## src/rtl/playbus_pkg.sv

```systemverilog
// Shared types for the PlayBus sequencer: controller state codes, function codes, FSM states.
package playbus_pkg;

    typedef enum logic [1:0] {
        PB_IDLE  = 2'd0,
        PB_START = 2'd1,
        PB_WRITE = 2'd2,
        PB_END   = 2'd3
    } pb_st_t;

    typedef logic [2:0] pb_func_t;

    localparam pb_func_t F_ROM     = 3'd0;
    localparam pb_func_t F_RAM     = 3'd1;
    localparam pb_func_t F_SW      = 3'd2;
    localparam pb_func_t F_SW2RAM  = 3'd3;
    localparam pb_func_t F_ROM2RAM = 3'd4;
    localparam pb_func_t F_SW2LED  = 3'd5;
    localparam pb_func_t F_ROM2LED = 3'd6;
    localparam pb_func_t F_RAM2LED = 3'd7;

    typedef enum logic [2:0] {
        S_IDLE    = 3'd0,
        S_DWELL   = 3'd1,
        S_ISSUE   = 3'd2,
        S_RELEASE = 3'd3,
        S_NEXT    = 3'd4
    } seq_t;

    // Functions from F_SW2RAM upward need the GO handshake.
    function automatic logic is_dynamic(input pb_func_t f);
        return f >= F_SW2RAM;
    endfunction

endpackage

```

## src/rtl/button_sync.sv

```systemverilog
// Two-flop synchroniser for an asynchronous push-button, plus a one-cycle rising-edge pulse.
module button_sync (
    input  logic CK2HZ,
    input  logic n_CLR,
    input  logic d,
    output logic q,
    output logic rise
);

    logic [2:0] sync_q;
    logic [2:0] sync_d;

    always_comb sync_d = {sync_q[1:0], d};

    always_ff @(posedge CK2HZ or negedge n_CLR) begin
        if (!n_CLR) sync_q <= '0;
        else        sync_q <= sync_d;
    end

    assign q    = sync_q[1];
    assign rise = sync_q[1] & ~sync_q[2];

endmodule

```

## src/rtl/playbus_seq.sv

```systemverilog
// PlayBus sequencer: on START runs one latched function over ADDR_FIRST..ADDR_LAST (wrapping 15->0).
// Build macro PLAYBUS_SEQ_SINGLESTEP_EN adds a STEP button that gates every address advance.
module playbus_seq
    import playbus_pkg::*;
#(
    parameter int ADDR_FIRST = 0,
    parameter int ADDR_LAST  = 15,
    parameter int DWELL      = 4,
    parameter int TIMEOUT    = 8
) (
    input  logic       CK2HZ,
    input  logic       n_CLR,
    input  logic       START,
    input  logic       ABORT,
`ifdef PLAYBUS_SEQ_SINGLESTEP_EN
    input  logic       STEP,
`endif
    input  logic [2:0] MODE,
    input  logic [1:0] St,
    output logic [3:0] ADD,
    output logic [2:0] FUNC,
    output logic       GO,
    output logic       BUSY,
    output logic       DONE,
    output logic       ERR
);

    localparam logic [3:0] A_FIRST   = 4'(ADDR_FIRST);
    localparam logic [3:0] A_LAST    = 4'(ADDR_LAST);
    localparam logic [3:0] DWELL_END = 4'(DWELL - 1);
    localparam logic [3:0] TMO_END   = 4'(TIMEOUT - 1);

    logic start_rise, abort_lvl, step_ok;
    logic start_lvl_unused, abort_rise_unused;

    button_sync u_start (.CK2HZ(CK2HZ), .n_CLR(n_CLR), .d(START), .q(start_lvl_unused), .rise(start_rise));
    button_sync u_abort (.CK2HZ(CK2HZ), .n_CLR(n_CLR), .d(ABORT), .q(abort_lvl), .rise(abort_rise_unused));

`ifdef PLAYBUS_SEQ_SINGLESTEP_EN
    logic step_lvl_unused;
    button_sync u_step (.CK2HZ(CK2HZ), .n_CLR(n_CLR), .d(STEP), .q(step_lvl_unused), .rise(step_ok));
`else
    assign step_ok = 1'b1;
`endif

    seq_t       state_q, state_d;
    pb_func_t   func_q, func_d;
    pb_st_t     st_e;
    logic [3:0] add_q, add_d, cnt_q, cnt_d;
    logic       go_q, go_d, busy_q, busy_d, done_q, done_d, err_q, err_d, stop_q, stop_d;

    assign st_e = pb_st_t'(St);

    always_comb begin
        state_d = state_q;
        add_d   = add_q;
        func_d  = func_q;
        cnt_d   = cnt_q;
        go_d    = go_q;
        busy_d  = busy_q;
        done_d  = 1'b0;
        err_d   = err_q;
        stop_d  = stop_q;
        case (state_q)
            S_IDLE: begin
                go_d = 1'b0;
                if (start_rise) begin
                    func_d = MODE;
                    add_d  = A_FIRST;
                    err_d  = 1'b0;
                    busy_d = 1'b1;
                    stop_d = 1'b0;
                    cnt_d  = '0;
                    if (is_dynamic(MODE)) begin
                        state_d = S_ISSUE;
                        go_d    = (st_e == PB_IDLE);
                    end else begin
                        state_d = S_DWELL;
                    end
                end
            end
            S_DWELL: begin
                if (abort_lvl) begin
                    state_d = S_IDLE;
                    busy_d  = 1'b0;
                end else if (cnt_q == DWELL_END) begin
                    cnt_d   = '0;
                    state_d = S_NEXT;
                end else begin
                    cnt_d = cnt_q + 4'd1;
                end
            end
            S_ISSUE: begin
                // A timeout ends the run like an abort, but only after the controller is released.
                if (go_q && st_e == PB_END) begin
                    go_d    = 1'b0;
                    cnt_d   = '0;
                    state_d = S_RELEASE;
                end else if (cnt_q == TMO_END) begin
                    err_d   = 1'b1;
                    stop_d  = 1'b1;
                    go_d    = 1'b0;
                    cnt_d   = '0;
                    state_d = S_RELEASE;
                end else if (abort_lvl) begin
                    stop_d  = 1'b1;
                    go_d    = 1'b0;
                    cnt_d   = '0;
                    state_d = S_RELEASE;
                end else begin
                    cnt_d = cnt_q + 4'd1;
                    if (!go_q && st_e == PB_IDLE) go_d = 1'b1;
                end
            end
            S_RELEASE: begin
                if (abort_lvl) stop_d = 1'b1;
                if (st_e == PB_IDLE) begin
                    cnt_d   = '0;
                    state_d = S_NEXT;
                end else if (cnt_q == TMO_END) begin
                    err_d   = 1'b1;
                    busy_d  = 1'b0;
                    cnt_d   = '0;
                    state_d = S_IDLE;
                end else begin
                    cnt_d = cnt_q + 4'd1;
                end
            end
            S_NEXT: begin
                cnt_d = '0;
                if (abort_lvl || stop_q) begin
                    busy_d  = 1'b0;
                    state_d = S_IDLE;
                end else if (add_q == A_LAST) begin
                    busy_d  = 1'b0;
                    done_d  = 1'b1;
                    state_d = S_IDLE;
                end else if (step_ok) begin
                    add_d = add_q + 4'd1;
                    if (is_dynamic(func_q)) begin
                        state_d = S_ISSUE;
                        go_d    = (st_e == PB_IDLE);
                    end else begin
                        state_d = S_DWELL;
                    end
                end
            end
            default: state_d = S_IDLE;
        endcase
    end

    always_ff @(posedge CK2HZ or negedge n_CLR) begin
        if (!n_CLR) begin
            state_q <= S_IDLE;
            add_q   <= '0;
            func_q  <= '0;
            cnt_q   <= '0;
            go_q    <= 1'b0;
            busy_q  <= 1'b0;
            done_q  <= 1'b0;
            err_q   <= 1'b0;
            stop_q  <= 1'b0;
        end else begin
            state_q <= state_d;
            add_q   <= add_d;
            func_q  <= func_d;
            cnt_q   <= cnt_d;
            go_q    <= go_d;
            busy_q  <= busy_d;
            done_q  <= done_d;
            err_q   <= err_d;
            stop_q  <= stop_d;
        end
    end

    assign ADD  = add_q;
    assign FUNC = func_q;
    assign GO   = go_q;
    assign BUSY = busy_q;
    assign DONE = done_q;
    assign ERR  = err_q;

endmodule

```

## config.mk

```make
export PLATFORM = asap7
export DESIGN_NAME = playbus_seq
export DESIGN_NICKNAME = d
export VERILOG_FILES = /design/src/rtl/playbus_pkg.sv /design/src/rtl/button_sync.sv /design/src/rtl/playbus_seq.sv
export SDC_FILE = /design/constraint.sdc
export NUM_CORES = 1
export LEC_CHECK = 0
export BUFFER_PORTS_ARGS = -buffer_cell BUFx2_ASAP7_75t_R
export CORE_MARGIN = 1
export CORE_UTILIZATION = 35
export CORNER = BC
export DETAILED_ROUTE_END_ITERATION = 10
export GPL_TIMING_DRIVEN = 0
export PLACE_DENSITY = 0.61
export SETUP_SLACK_MARGIN = 30.0
export SLEW_MARGIN = 30
export SYNTH_ARGS = -nofsm -noshare
export SYNTH_HDL_FRONTEND = slang
export SYNTH_SLANG_ARGS = --single-unit
```

## constraint.sdc

```tcl
# times in ps, capacitances in fF
create_clock -name CK2HZ -period 304 [get_ports CK2HZ]
set_input_delay 0 -clock CK2HZ [delete_from_list [all_inputs] [get_ports CK2HZ]]
set_output_delay 0 -clock CK2HZ [all_outputs]
set_load 5 [all_outputs]
```

==> results.md, run 1 <==
- Derived from the worst setup path, the maximum achievable clock frequency is 5210 MHz.
- Across every metal layer, demand over resource in global routing totals 0.0564.
- Row generation in the floorplan step produced 28 rows.
- The critical path contains buffers and inverters numbering 0 combined.
- The setup check on the worst reg-to-reg path leaves a slack of 112 ps.
- The final antenna diode count is 0.
- Dividing the final minimum period by the clock period gives 0.631.
- The CTS sink count is 24.
- The number of instances resized during post-cts repair is 0.
- The final routed wire length divided by cell count is 1.53 µm.
- The initial standard-cell utilization of the core is 0.362.
- STA puts the critical path data arrival time at 216 ps.
- The sum of internal, switching and leakage power is 0.574 mW.
- In the routed design, unresolved DRC markers number 0.
- In this run the vertical extent of the chip is 9.77 µm.
- The total net switching power is 0.254 mW.
- The number of CTS-inserted buffers is 3.
- The maximum root-to-sink buffer count is 2.
- TritonCTS built the clock tree.
- The path with the worst hold slack has its endpoint at FUNC[2].
- The number of global-route vias before repair came to 1,586.
- The top cell family by delay on the critical path is compound AO/OA/AOI/OAI gates.
- The max-slew violation count is 0.
- In this run the power density over the cells is 21,500 nW/µm².
- The cell internal power dissipation is 0.320 mW.
- The sequential fraction of the synthesis area is 0.431.
- The mapped netlist covers 21.1 µm².
- Of the total power, the share spent switching nets is 0.442.
- The relative contribution of sequential cells to total power is 0.296.
- After synthesis the netlist holds a flip-flop and latch count of 24.
- The final HPWL from detailed placement is 314 µm.
- The count of H-tree levels built during CTS is 1.
- The first global-routing pass estimated 713 µm of wire.
- Setup repair after global routing left no endpoint under its margin.
- The Yosys warning count is 1.
- The combinational group share of total power is 0.608.
- In this run the worst path has a maximum fanout of 7.
- For the pin with the worst max-slew slack, the measured transition is 78.3 ps.
- The clock input transition at the sequential cells of the worst setup and hold paths is 33 ps.
- The worst setup path is launched from a flop.
- The highest-delay cell along the critical path is DFFASRHQNx1_ASAP7_75t_R.
- The share of cells above drive strength 1 is 0.382.
- The startpoint of the worst hold path is MODE[2].
- The number of primary I/O pins is 20.
- The number of optimization iterations in the first detailed-route pass is 3.
- The worst register-to-register path begins at cnt_q[0].
- For this run the aggregate overflow at the end of global routing stands at 0.
- The number of unique standard cell types used by synthesis is 32.
- The weighted congestion at the end of routability-driven global placement is 0.523.
- Counting instances, the worst hold path has a depth of 4.
- The tightest min-delay check is of the primary input to flop type.
- The final wirelength is 419 µm.
- In this run the static leakage power is 12.8 nW.
- Of the total power, the clock network draws 0.096.
- The endpoint of the lowest-slack register-to-register path is state_q[0].
- In this run the remaining antenna-violating nets after routing total 0.
- The class of the most critical setup path is flop to flop.
- By area the synthesized netlist is led by DFFASRHQNx1_ASAP7_75t_R 43%, AO21x1_ASAP7_75t_R 7.9%, INVx1_ASAP7_75t_R 4.3%, OA21x2_ASAP7_75t_R 4.3%, AND4x1_ASAP7_75t_R 3.4%.
- In this run the tightest slew margin relative to its limit is 0.755.
- The routed layout has 1,629 vias.
- In the final timing run, aggregate negative setup slack is 0 ps.
- In this run, the number of DRC markers left after iteration 0 of detailed routing was 29.
- The tree is rooted in a BUFx2_ASAP7_75t_R.
- Data on the critical path is required at its endpoint by 329 ps.
- The worst setup path is captured at a flop.
- The cell type contributing the most total cell area after synthesis is DFFASRHQNx1_ASAP7_75t_R.
- The overall die width is 9.77 µm.
- Relative to the synthesized area, the layout overhead comes to 26.3%.
- The run finished with clean final reports.
- The largest net degree at the start of global routing is 25.
- The clock period minus final worst setup slack is 192 ps.
- The clock network latency to the later pin of the worst-skew pair is 37 ps.
- The post-synthesis average cell area is 0.137 µm².
- Setup violations remaining at the end of the flow were counted as 0.
- IR analysis of the VDD net gives a maximum drop of 4.60 mV.
- In this design, the stage delay of the slowest critical-path cell is 63 ps.
- The area inside the core boundary is 58.4 µm².
- After the last flow step, the layout net total stands at 227.
- The number of hold-slack violations in the final timing report was 0.
- Synthesis produced 154 cells.
- The floorplan step defined a die boundary enclosing 95.4 µm².
- The port buffer count is 19.
- The worst setup skew after layout is 3.42 ps.
- The tool flagged a number of max-cap violations equal to 0.
- Traced cell by cell, the critical path runs through OR4x1 > OA211x2 > OA21x2 > AOI21x1.
- Measured in cells, the most critical reg-to-reg path has a length of 4.
- The share of the synthesized area in the top cell type is 0.431.
- The mean number of vias per cell is 5.97.
cell type report:
type / instances / area (µm²)
Tap cell: 56 / 1.63
Buffer: 4 / 0.437
Inverter: 25 / 1.20
Sequential cell: 24 / 9.10
Clock buffer: 3 / 0.219
Timing Repair Buffer: 36 / 2.62
Fill cell: 319 / 31.7
Multi-Input combinational cell: 100 / 10.4
Clock inverter: 1 / 0.0729
Tie cell: 24 / 1.05
layout by cell type (no fill, tap or decap), types with 3 or more instances in the layout:
cell type / n
OR4x1_ASAP7_75t_R: 4
BUFx2_ASAP7_75t_R: 39
AOI21x1_ASAP7_75t_R: 3
AO32x1_ASAP7_75t_R: 3
OA21x2_ASAP7_75t_R: 9
AND4x1_ASAP7_75t_R: 7
NAND2x1_ASAP7_75t_R: 5
OR3x1_ASAP7_75t_R: 7
AND3x1_ASAP7_75t_R: 6
INVx1_ASAP7_75t_R: 21
AO21x1_ASAP7_75t_R: 19
OAI21x1_ASAP7_75t_R: 6
OA211x2_ASAP7_75t_R: 3
INVx2_ASAP7_75t_R: 3
AND2x2_ASAP7_75t_R: 8
DFFASRHQNx1_ASAP7_75t_R: 24
OR2x2_ASAP7_75t_R: 5
TIEHIx1_ASAP7_75t_R: 24
cells in the mapped netlist, drive strengths merged:
library cell,instances
INV,25
DFFASRHQN,24
AO21,20
AND2,10
AND4,9
OA21,9
OR3,7
AND3,6
OAI21,6
NAND2,5
OR2,5
BUF,4
OR4,4
AO32,3
AOI21,3
NOR2,3
OA211,3
AND5,2
AO33,2
AOI211,1
AOI22,1
OA31,1
TIEHI,1
through the flow:
step                cells   util  worst slack (ps)  cell area (µm²)  hold WS [ps]
detailed placement    252  0.431               119             25.2          1.11
CTS                   273  0.457               113             26.7         0.415
finish                273  0.457               112             26.7          1.18
floorplan             177      -               129             22.1         -16.9
global placement      252  0.431               119             25.2          1.10
global route          273  0.457               108             26.7         0.728
per-layer routing:
metal | wire [µm] | track usage | part of all wire | vias to the layer above
M3 | 206 | 0.114 | 0.49 | 52
M7 | 0 | 0 | 0 | -
M1 | - | - | - | 645
M5 | 7 | 0.0109 | 0.017 | 0
M4 | 25 | 0.0184 | 0.060 | 9
M6 | 0 | 0 | 0 | 0
M2 | 180 | 0.131 | 0.43 | 923
kinds of logic (layout without fill, tap and decap cells):
family          count (synthesis)  count (layout)  synth area share
simple gates                   51              51             0.241
compound gates                 49              49             0.249
buf+inv                        29              69            0.0773
flops                          24              24             0.431
other cells                     1              24           0.00207
sequential cells by signal, indices dropped and copies added, names as in the netlist, 2 cells and up:
name	count
u_abort.sync_q	2
u_start.sync_q	3
ADD	4
state_q	3
FUNC	3
cnt_q	4
worst max-delay path by stage:
| stage | startpoint | end | cells past startpoint |
|---|---|---|---|
| global placement | cnt_q[0] | state_q[0] | 4 |
| CTS | cnt_q[0] | state_q[0] | 4 |
| floorplan | state_q[0] | state_q[0] | 5 |
| global route | cnt_q[0] | state_q[0] | 4 |
| finish | cnt_q[0] | state_q[0] | 4 |
| detailed placement | cnt_q[0] | state_q[2] | 4 |
power groups by stage:
| stage | Clock (mW) | Sequential [mW] | Combinational (mW) |
|---|---|---|---|
| after floorplan | 0 | 0.169 | 0.300 |
| final | 0.0552 | 0.170 | 0.349 |
| after global placement | 0 | 0.173 | 0.344 |
| after detailed placement | 0 | 0.173 | 0.344 |
| after global routing | 0.0585 | 0.173 | 0.365 |
| after CTS | 0.0557 | 0.170 | 0.350 |
worst min-delay path: cells and delay by family:
family / cells / cell delay (ps)
buffers and inverters: 3 / 38
AO/OA/AOI/OAI: 1 / 15
timing repair:
action / in CTS / in global routing
hold buffers: 17 / 0
endpoints found under the hold margin: 30 / 0
setup buffers: 0 / 0
No activity file was read; power rests on OpenSTA's default activity.
==> run 2: changes to the inputs <==
--- a/config.mk
+++ b/config.mk
@@ -11,7 +11,7 @@
 export CORNER = BC
 export DETAILED_ROUTE_END_ITERATION = 10
 export GPL_TIMING_DRIVEN = 0
-export PLACE_DENSITY = 0.61
+export PLACE_DENSITY = 0.63
 export SETUP_SLACK_MARGIN = 30.0
 export SLEW_MARGIN = 30
 export SYNTH_ARGS = -nofsm -noshare
==> constraint.sdc (replaced) <==
# times in ps, capacitances in fF
create_clock -name CK2HZ -period 155 [get_ports CK2HZ]
set_input_delay 0 -clock CK2HZ [delete_from_list [all_inputs] [get_ports CK2HZ]]
set_output_delay 0 -clock CK2HZ [all_outputs]
set_load 5 [all_outputs]
==> run 2 against run 1 <==
The flow now finishes with violations (setup timing). First-iteration DRC count is 6.9% higher. Count of clock-buffer cells in the layout is 1 higher. Non-clock buffer count is 30 higher. Cell count is 11% higher. Sequential cell count stayed put. Largest power group unchanged.
==> results.md, run 2 (synthesis results as in run 1) <==
- The flow ran to the end, but the final reports show violations.
- The final reports fail on setup timing.
- In this run the critical register-to-register path is launched from state_q[0].
- The worst register-to-register path has a setup slack of -18 ps.
- The setup path with the least slack is of type flop to flop.
- Entering global routing, the biggest net connects 25 pins.
- The worst setup path is captured at a flop.
- At the later pin of the worst-skew pair, clock insertion delay measures 37 ps.
- Global routing finished with a remaining overflow of 0.
- The setup TNS is -224 ps.
- The peak supply drop is 10.0 mV.
- Prior to clock tree synthesis, the placed netlist has a worst setup slack of -25.6 ps.
- Hold is met by 2.84 ps.
- The mean number of vias per cell is 5.89.
- The number of setup violations in the final report is 18.
- The number of maximum-capacitance violations is 0.
- The sum of internal, switching and leakage power is 1.36 mW.
- The clock tree from TritonCTS is built.
- In this run the tightest slew margin relative to its limit is 0.753.
- The type of origin of the critical path is a flop.
- The number of cells traversed by the worst hold path is 4.
- Routability-driven placement finished with a final weighted congestion of 0.506.
- The area growth from synthesis to final layout is 44.1%.
- The top cell family by delay on the critical path is simple AND/OR/NAND/NOR gates.
- The first detailed-routing pass took 4 iterations.
- The via count of the routed design is 1,786.
- In the layout the commonest cells are 34 x BUFx2_ASAP7_75t_R, 27 x BUFx3_ASAP7_75t_R, 24 x DFFASRHQNx1_ASAP7_75t_R, 24 x TIEHIx1_ASAP7_75t_R, 19 x AO21x1_ASAP7_75t_R.
- Of the cells placed in the final design, the portion with a size suffix greater than 1 is 0.494.
- The cell count of the worst reg-to-reg path is 5.
- Data on the critical path arrives at its endpoint at 200 ps.
- The number of DRC violations after detailed routing is 0.
- The final wirelength is 457 µm.
- Clock-pin slew was measured on the worst setup and hold paths at 31 ps.
- The startpoint of the worst hold path is MODE[0].
- The final antenna diode count is 0.
- For this design the top-level I/O count stands at 20.
- The number of global-route vias before repair is 1,660.
- In this run the standard cell core region covers 58.4 µm².
- The max-slew violation count was 0.
- The CTS sink count is 24.
- In this run the critical register-to-register path is captured at ADD[1].
- The overall die height is 9.77 µm.
- Input and output buffers added on the ports amount to 19.
- The number of hold-slack violations in the final timing report came to 0.
- The maximum clock rate is 5790 MHz.
- Row generation in the floorplan step produced 28 rows.
- Data on the critical path is required at its endpoint by 182 ps.
- The number of violations reported at the end of detailed-routing iteration 0 is 31.
- The total die area is 95.4 µm².
- The final routed wire length divided by cell count is 1.51 µm.
- CTS built an H-tree with a depth of 1.
- At the pin with the least slew margin, the transition time is 79.0 ps.
- The combined area of the multi-input logic cells is 10.6 µm².
- The clock period minus final worst setup slack is 173 ps.
- The worst setup skew after layout is 3.77 ps.
- The layout has 316 filler cells.
- In the final layout, flip-flops and latches occupy 9.10 µm².
- The final setup slack of the worst path is -17.8 ps.
- The total routing usage reported by global routing is 0.0590.
- The power per cell area is 44,700 nW/µm².
- Once layout is complete, the utilization of the core stands at 0.521.
- The library cell used most frequently in the layout, excluding fill and tap cells, is BUFx2_ASAP7_75t_R.
- The highest net fanout along the worst path is 7.
- The class of the most critical hold timing path is primary input to flop.
- The first-pass GRT wire length is 740 µm.
- The number of buffers and inverters on the critical path is 1.
- The worst hold path terminates at FUNC[0].
- In this run the deepest clock path goes through 2 buffers.
- For this run, the post-layout net count is 257.
- Setup repair after global routing could not meet its margin everywhere.
- Of the available clock period, the critical path in the final layout requires 1.12.
- The highest-delay cell along the critical path is DFFASRHQNx1_ASAP7_75t_R.
- Counting the buffers created by CTS gives 3.
- For this configuration, the core starts out at a cell density of 0.362.
- The overall die width is 9.77 µm.
- Detailed placement ended at an HPWL of 316 µm.
- The signal on the critical path passes through BUFx3 > AND2x4 > AND4x2 > AND4x1 > AO21x1.
- The static power due to leakage is 17.6 nW.
- The cell chosen for the clock root is BUFx2_ASAP7_75t_R.
- The number of nets with antenna violations after detailed routing is 0.
- On the worst path, the slowest cell contributes a delay of 57 ps.
==> run 2: cell count changes in the layout (fill, tap and decap cells not counted), sizes merged <==
cell	previous run	this run
INV	26	25
BUF	43	74
==> run 2: power by group <==
group          leakage, nW  internal (mW)  total (mW)  switching (mW)
combinational         14.6          0.490       0.919           0.430
clock                0.283         0.0556       0.128          0.0724
sequential            2.65          0.268       0.315          0.0471
total                 17.6          0.813        1.36           0.549
==> run 2: timing repair <==
action / in CTS / in global routing
endpoints found under the hold margin: 30 / 1
gates resized for setup: 13 / 14
setup endpoints to repair: 22 / 25
hold buffers: 17 / 1
setup buffers: 23 / 6
pin swaps: 15 / 6
==> run 2: how the worst max path moves through the flow <==
| stage | from | end | slack (ps) | depth (start not counted) |
|---|---|---|---|---|
| 2_1_floorplan | cnt_q[0] | state_q[0] | -15 | 4 |
| 3_3_place_gp | cnt_q[0] | state_q[2] | -26 | 4 |
| 3_5_place_dp | cnt_q[0] | state_q[2] | -26 | 4 |
| 4_1_cts | state_q[0] | ADD[1] | -18 | 5 |
| 5_1_grt | state_q[0] | ADD[1] | -22 | 5 |
| 6_report | state_q[0] | ADD[1] | -18 | 5 |
==> run 2: metrics by stage <==
step	instances	cell area, µm²
CTS	296	29.5
floorplan	177	22.3
global route	303	30.4
global placement	252	25.4
finish	303	30.4
detailed placement	252	25.4
==> run 2: worst reg2reg max path: stages (launching register included) <==
cell and delay, ps:
DFFASRHQNx1_ASAP7_75t_R 57, BUFx3_ASAP7_75t_R 19, AND2x4_ASAP7_75t_R 16, AND4x2_ASAP7_75t_R 36, AND4x1_ASAP7_75t_R 25, AO21x1_ASAP7_75t_R 12
==> run 2: metal layers <==
metal / wire length, µm / vias to the layer above / GRT usage / share of wire
M4: 37 / 14 / 0.0176 / 0.081
M6: 0 / 0 / 0 / 0
M2: 181 / 979 / 0.131 / 0.40
M1: - / 705 / - / -
M7: 0 / - / 0 / 0
M5: 8 / 0 / 0.0135 / 0.018
M3: 230 / 88 / 0.123 / 0.50
==> run 2: final cells by class <==
cell class                 instances  share of cell area
multi-input combinational        100               0.349
sequential                        24               0.299
timing repair buffer              66               0.190
tap                               56              0.0536
inverter                          25              0.0426
tie                               24              0.0345
buffer                             4              0.0182
clock buffer                       4              0.0129
==> run 3: changes to the inputs <==
--- a/config.mk
+++ b/config.mk
@@ -12,7 +12,7 @@
 export DETAILED_ROUTE_END_ITERATION = 10
 export GPL_TIMING_DRIVEN = 0
 export PLACE_DENSITY = 0.63
-export SETUP_SLACK_MARGIN = 30.0
+export SETUP_SLACK_MARGIN = 2.0
 export SLEW_MARGIN = 30
 export SYNTH_ARGS = -nofsm -noshare
 export SYNTH_HDL_FRONTEND = slang
==> run 3 against run 2 <==
Clock skew grew 0.40 ps. Largest power group unchanged. The flow still finishes with violations (setup timing). Global-route usage grew 0.13 points. Count of clock-buffer cells in the layout is the same. Fmax shrank 2.3%. Critical path depth is the same.
==> results.md, run 3 (synthesis results as in run 1) <==
- The peak per-stage delay on the critical path is 60 ps.
- Summed over all cells, the static leakage comes to 15.1 nW.
- STA classifies the critical path startpoint as a flop.
- The count of fill cells added during filler insertion is 314.
- Summed over all layers, the routed wires come to 451 µm.
- The worst setup skew after layout is 4.17 ps.
- Setup violations remaining at the end of the flow were counted as 19.
- The via count of the routed design is 1,713.
- The die is 9.77 µm tall.
- The number of hold-slack violations in the final timing report was 0.
- The number of DRC violations after detailed routing is 0.
- The flow ran to the end, but the final reports show violations.
- The final HPWL from detailed placement is 308 µm.
- The cell count of the worst reg-to-reg path is 5.
- The endpoint of the worst hold-timing path is FUNC[0].
- STA classifies the critical path endpoint as a flop.
- The signal on the critical path passes through BUFx3 > AND2x4 > AND4x2 > AND4x1 > AO21x1.
- The CTS sink count is 24.
- The data arrival time of the worst path is 203 ps.
- Setup repair after global routing could not meet its margin everywhere.
- For the pin with the worst max-slew slack, the measured transition is 78.4 ps.
- The max-slew violation count is 0.
- In this run the number of H-tree levels came out at 1.
- The pre-antenna-repair detailed-routing pass consisted of 4 iterations.
- The leading cell type in the layout, fill and taps excluded is BUFx2_ASAP7_75t_R.
- The number of CTS-inserted buffers is 3.
- The maximum root-to-sink buffer count is 2.
- Measured against its own limit, the worst slew margin works out to 0.755.
- The clock tree from TritonCTS is built.
- The first-pass GRT wire length is 750 µm.
- In the finished design, the share of the clock period the worst path needs comes to 1.14.
- The number of global-route vias before repair is 1,616.
- The total routing usage reported by global routing is 0.0603.
- The worst setup path is of the flop to flop kind.
- The final routed wire length divided by cell count is 1.54 µm.
- The endpoint of the lowest-slack register-to-register path is ADD[1].
- The cell chosen for the clock root is BUFx2_ASAP7_75t_R.
- For the worst setup path, the data required time is 181 ps.
- The share of cells above drive strength 1 is 0.449.
- The class of the most critical hold timing path is primary input to flop.
- The clock input transition at the sequential cells of the worst setup and hold paths is 31 ps.
- Summing all multi-input logic gate instances after layout gives 10.5 µm².
- Derived from the worst setup path, the maximum achievable clock frequency is 5650 MHz.
- Row generation in the floorplan step produced 28 rows.
- The highest net fanout along the worst path is 7.
- The number of violations reported at the end of detailed-routing iteration 0 is 14.
- The number of cells traversed by the worst hold path is 4.
- The final reports fail on setup timing.
- The largest individual stage delay along the critical path comes from the cell DFFASRHQNx1_ASAP7_75t_R.
- The largest net degree at the start of global routing is 25.
- The die covers 95.4 µm².
- Including well taps, the total number of placed cells is 252.
- Leaving out fill and tap cells, the most frequent cells in the layout are 39 x BUFx2_ASAP7_75t_R, 24 x DFFASRHQNx1_ASAP7_75t_R, 24 x TIEHIx1_ASAP7_75t_R.
- Across the run, the number of max-cap violations was 0.
- For this design the top-level I/O count stands at 20.
- The worst hold path begins at MODE[0].
- The area growth from synthesis to layout is 36.5%.
- The port buffer count is 19.
- The design draws 1.32 mW.
- The clock network latency to the later pin of the worst-skew pair is 37 ps.
- The number of nets with antenna violations after detailed routing is 0.
- The number of standard cells in the final layout excluding fillers is 292.
- The footprint of the flip-flops and latches is 9.10 µm².
- The number of antenna diodes in the final layout is 0.
- The area inside the core boundary is 58.4 µm².
- The power per cell area is 45,700 nW/µm².
- The weighted congestion at the end of routability-driven global placement is 0.510.
- At the end of the flow, the number of nets in the layout was 246.
- The initial standard-cell utilization of the core is 0.362.
- The remaining global-route overflow is 0.
- Counting I/O delays and the setup requirement, the final critical path takes 177 ps.
- The peak supply drop is 10.5 mV.
- The source of the worst register-to-register timing path is state_q[0].
- The final worst hold slack is 1.85 ps.
- The overall die width is 9.77 µm.
- Across all setup checks in the final design, the least slack found is -21.9 ps.
- The mean number of vias per cell is 5.87.
- The setup slack on the worst flop-to-flop path is -22 ps.
==> run 3: what timing repair did <==
action                                  4_1_cts  5_1_grt
setup buffers                                19        1
gates cloned                                  0        0
endpoints found under the setup margin       18       19
pin swaps                                    17        8
gates resized for setup                       3        1
hold endpoints to repair                     30        0
hold buffers                                 17        0
==> run 3: worst max path at each step <==
stage | from | end | slack, ps | depth (start not counted)
final | state_q[0] | ADD[1] | -22 | 5
after global routing | state_q[0] | ADD[1] | -26 | 5
after CTS | state_q[0] | ADD[1] | -22 | 5
after detailed placement | cnt_q[0] | state_q[2] | -25 | 4
after global placement | cnt_q[0] | state_q[2] | -26 | 4
after floorplan | cnt_q[0] | state_q[0] | -15 | 4
==> run 3: stage by stage <==
step                      utilization  cell area (µm²)  setup WS, ps  setup TNS (ps)
after CTS                       0.492             28.7         -21.9            -259
after global placement          0.433             25.3         -26.3            -234
after floorplan                     -             22.3         -14.8           -74.9
final                           0.494             28.8         -21.9            -274
after global routing            0.494             28.8         -26.4            -351
after detailed placement        0.433             25.3         -25.5            -233
==> run 3: layout make-up <==
cell class	instances	area share
tie	24	0.0364
timing repair buffer	56	0.160
tap	56	0.0566
inverter	25	0.0415
clock buffer	4	0.0137
buffer	3	0.0142
sequential	24	0.315
multi-input combinational	100	0.362
==> run 3: where the power goes <==
| group | total, mW | switching (mW) | internal (mW) |
|---|---|---|---|
| sequential | 0.325 | 0.0568 | 0.268 |
| combinational | 0.866 | 0.406 | 0.460 |
| clock | 0.127 | 0.0715 | 0.0556 |
| total | 1.32 | 0.535 | 0.783 |
==> run 3: routing by layer <==
layer / track usage / vias to the layer above / wire (µm)
M2: 0.136 / 928 / 182
M1: - / 683 / -
M3: 0.126 / 93 / 226
M6: 0 / 0 / 0
M7: 0 / - / 0
M5: 0.0127 / 0 / 8
M4: 0.0168 / 9 / 34
==> run 3: critical path: cells and delay by family, from the launching register on <==
family | cells | cell delay [ps]
AND/OR/NAND/NOR | 3 | 75
flip-flops | 1 | 60
buffers and inverters | 1 | 20
AO/OA/AOI/OAI | 1 | 12
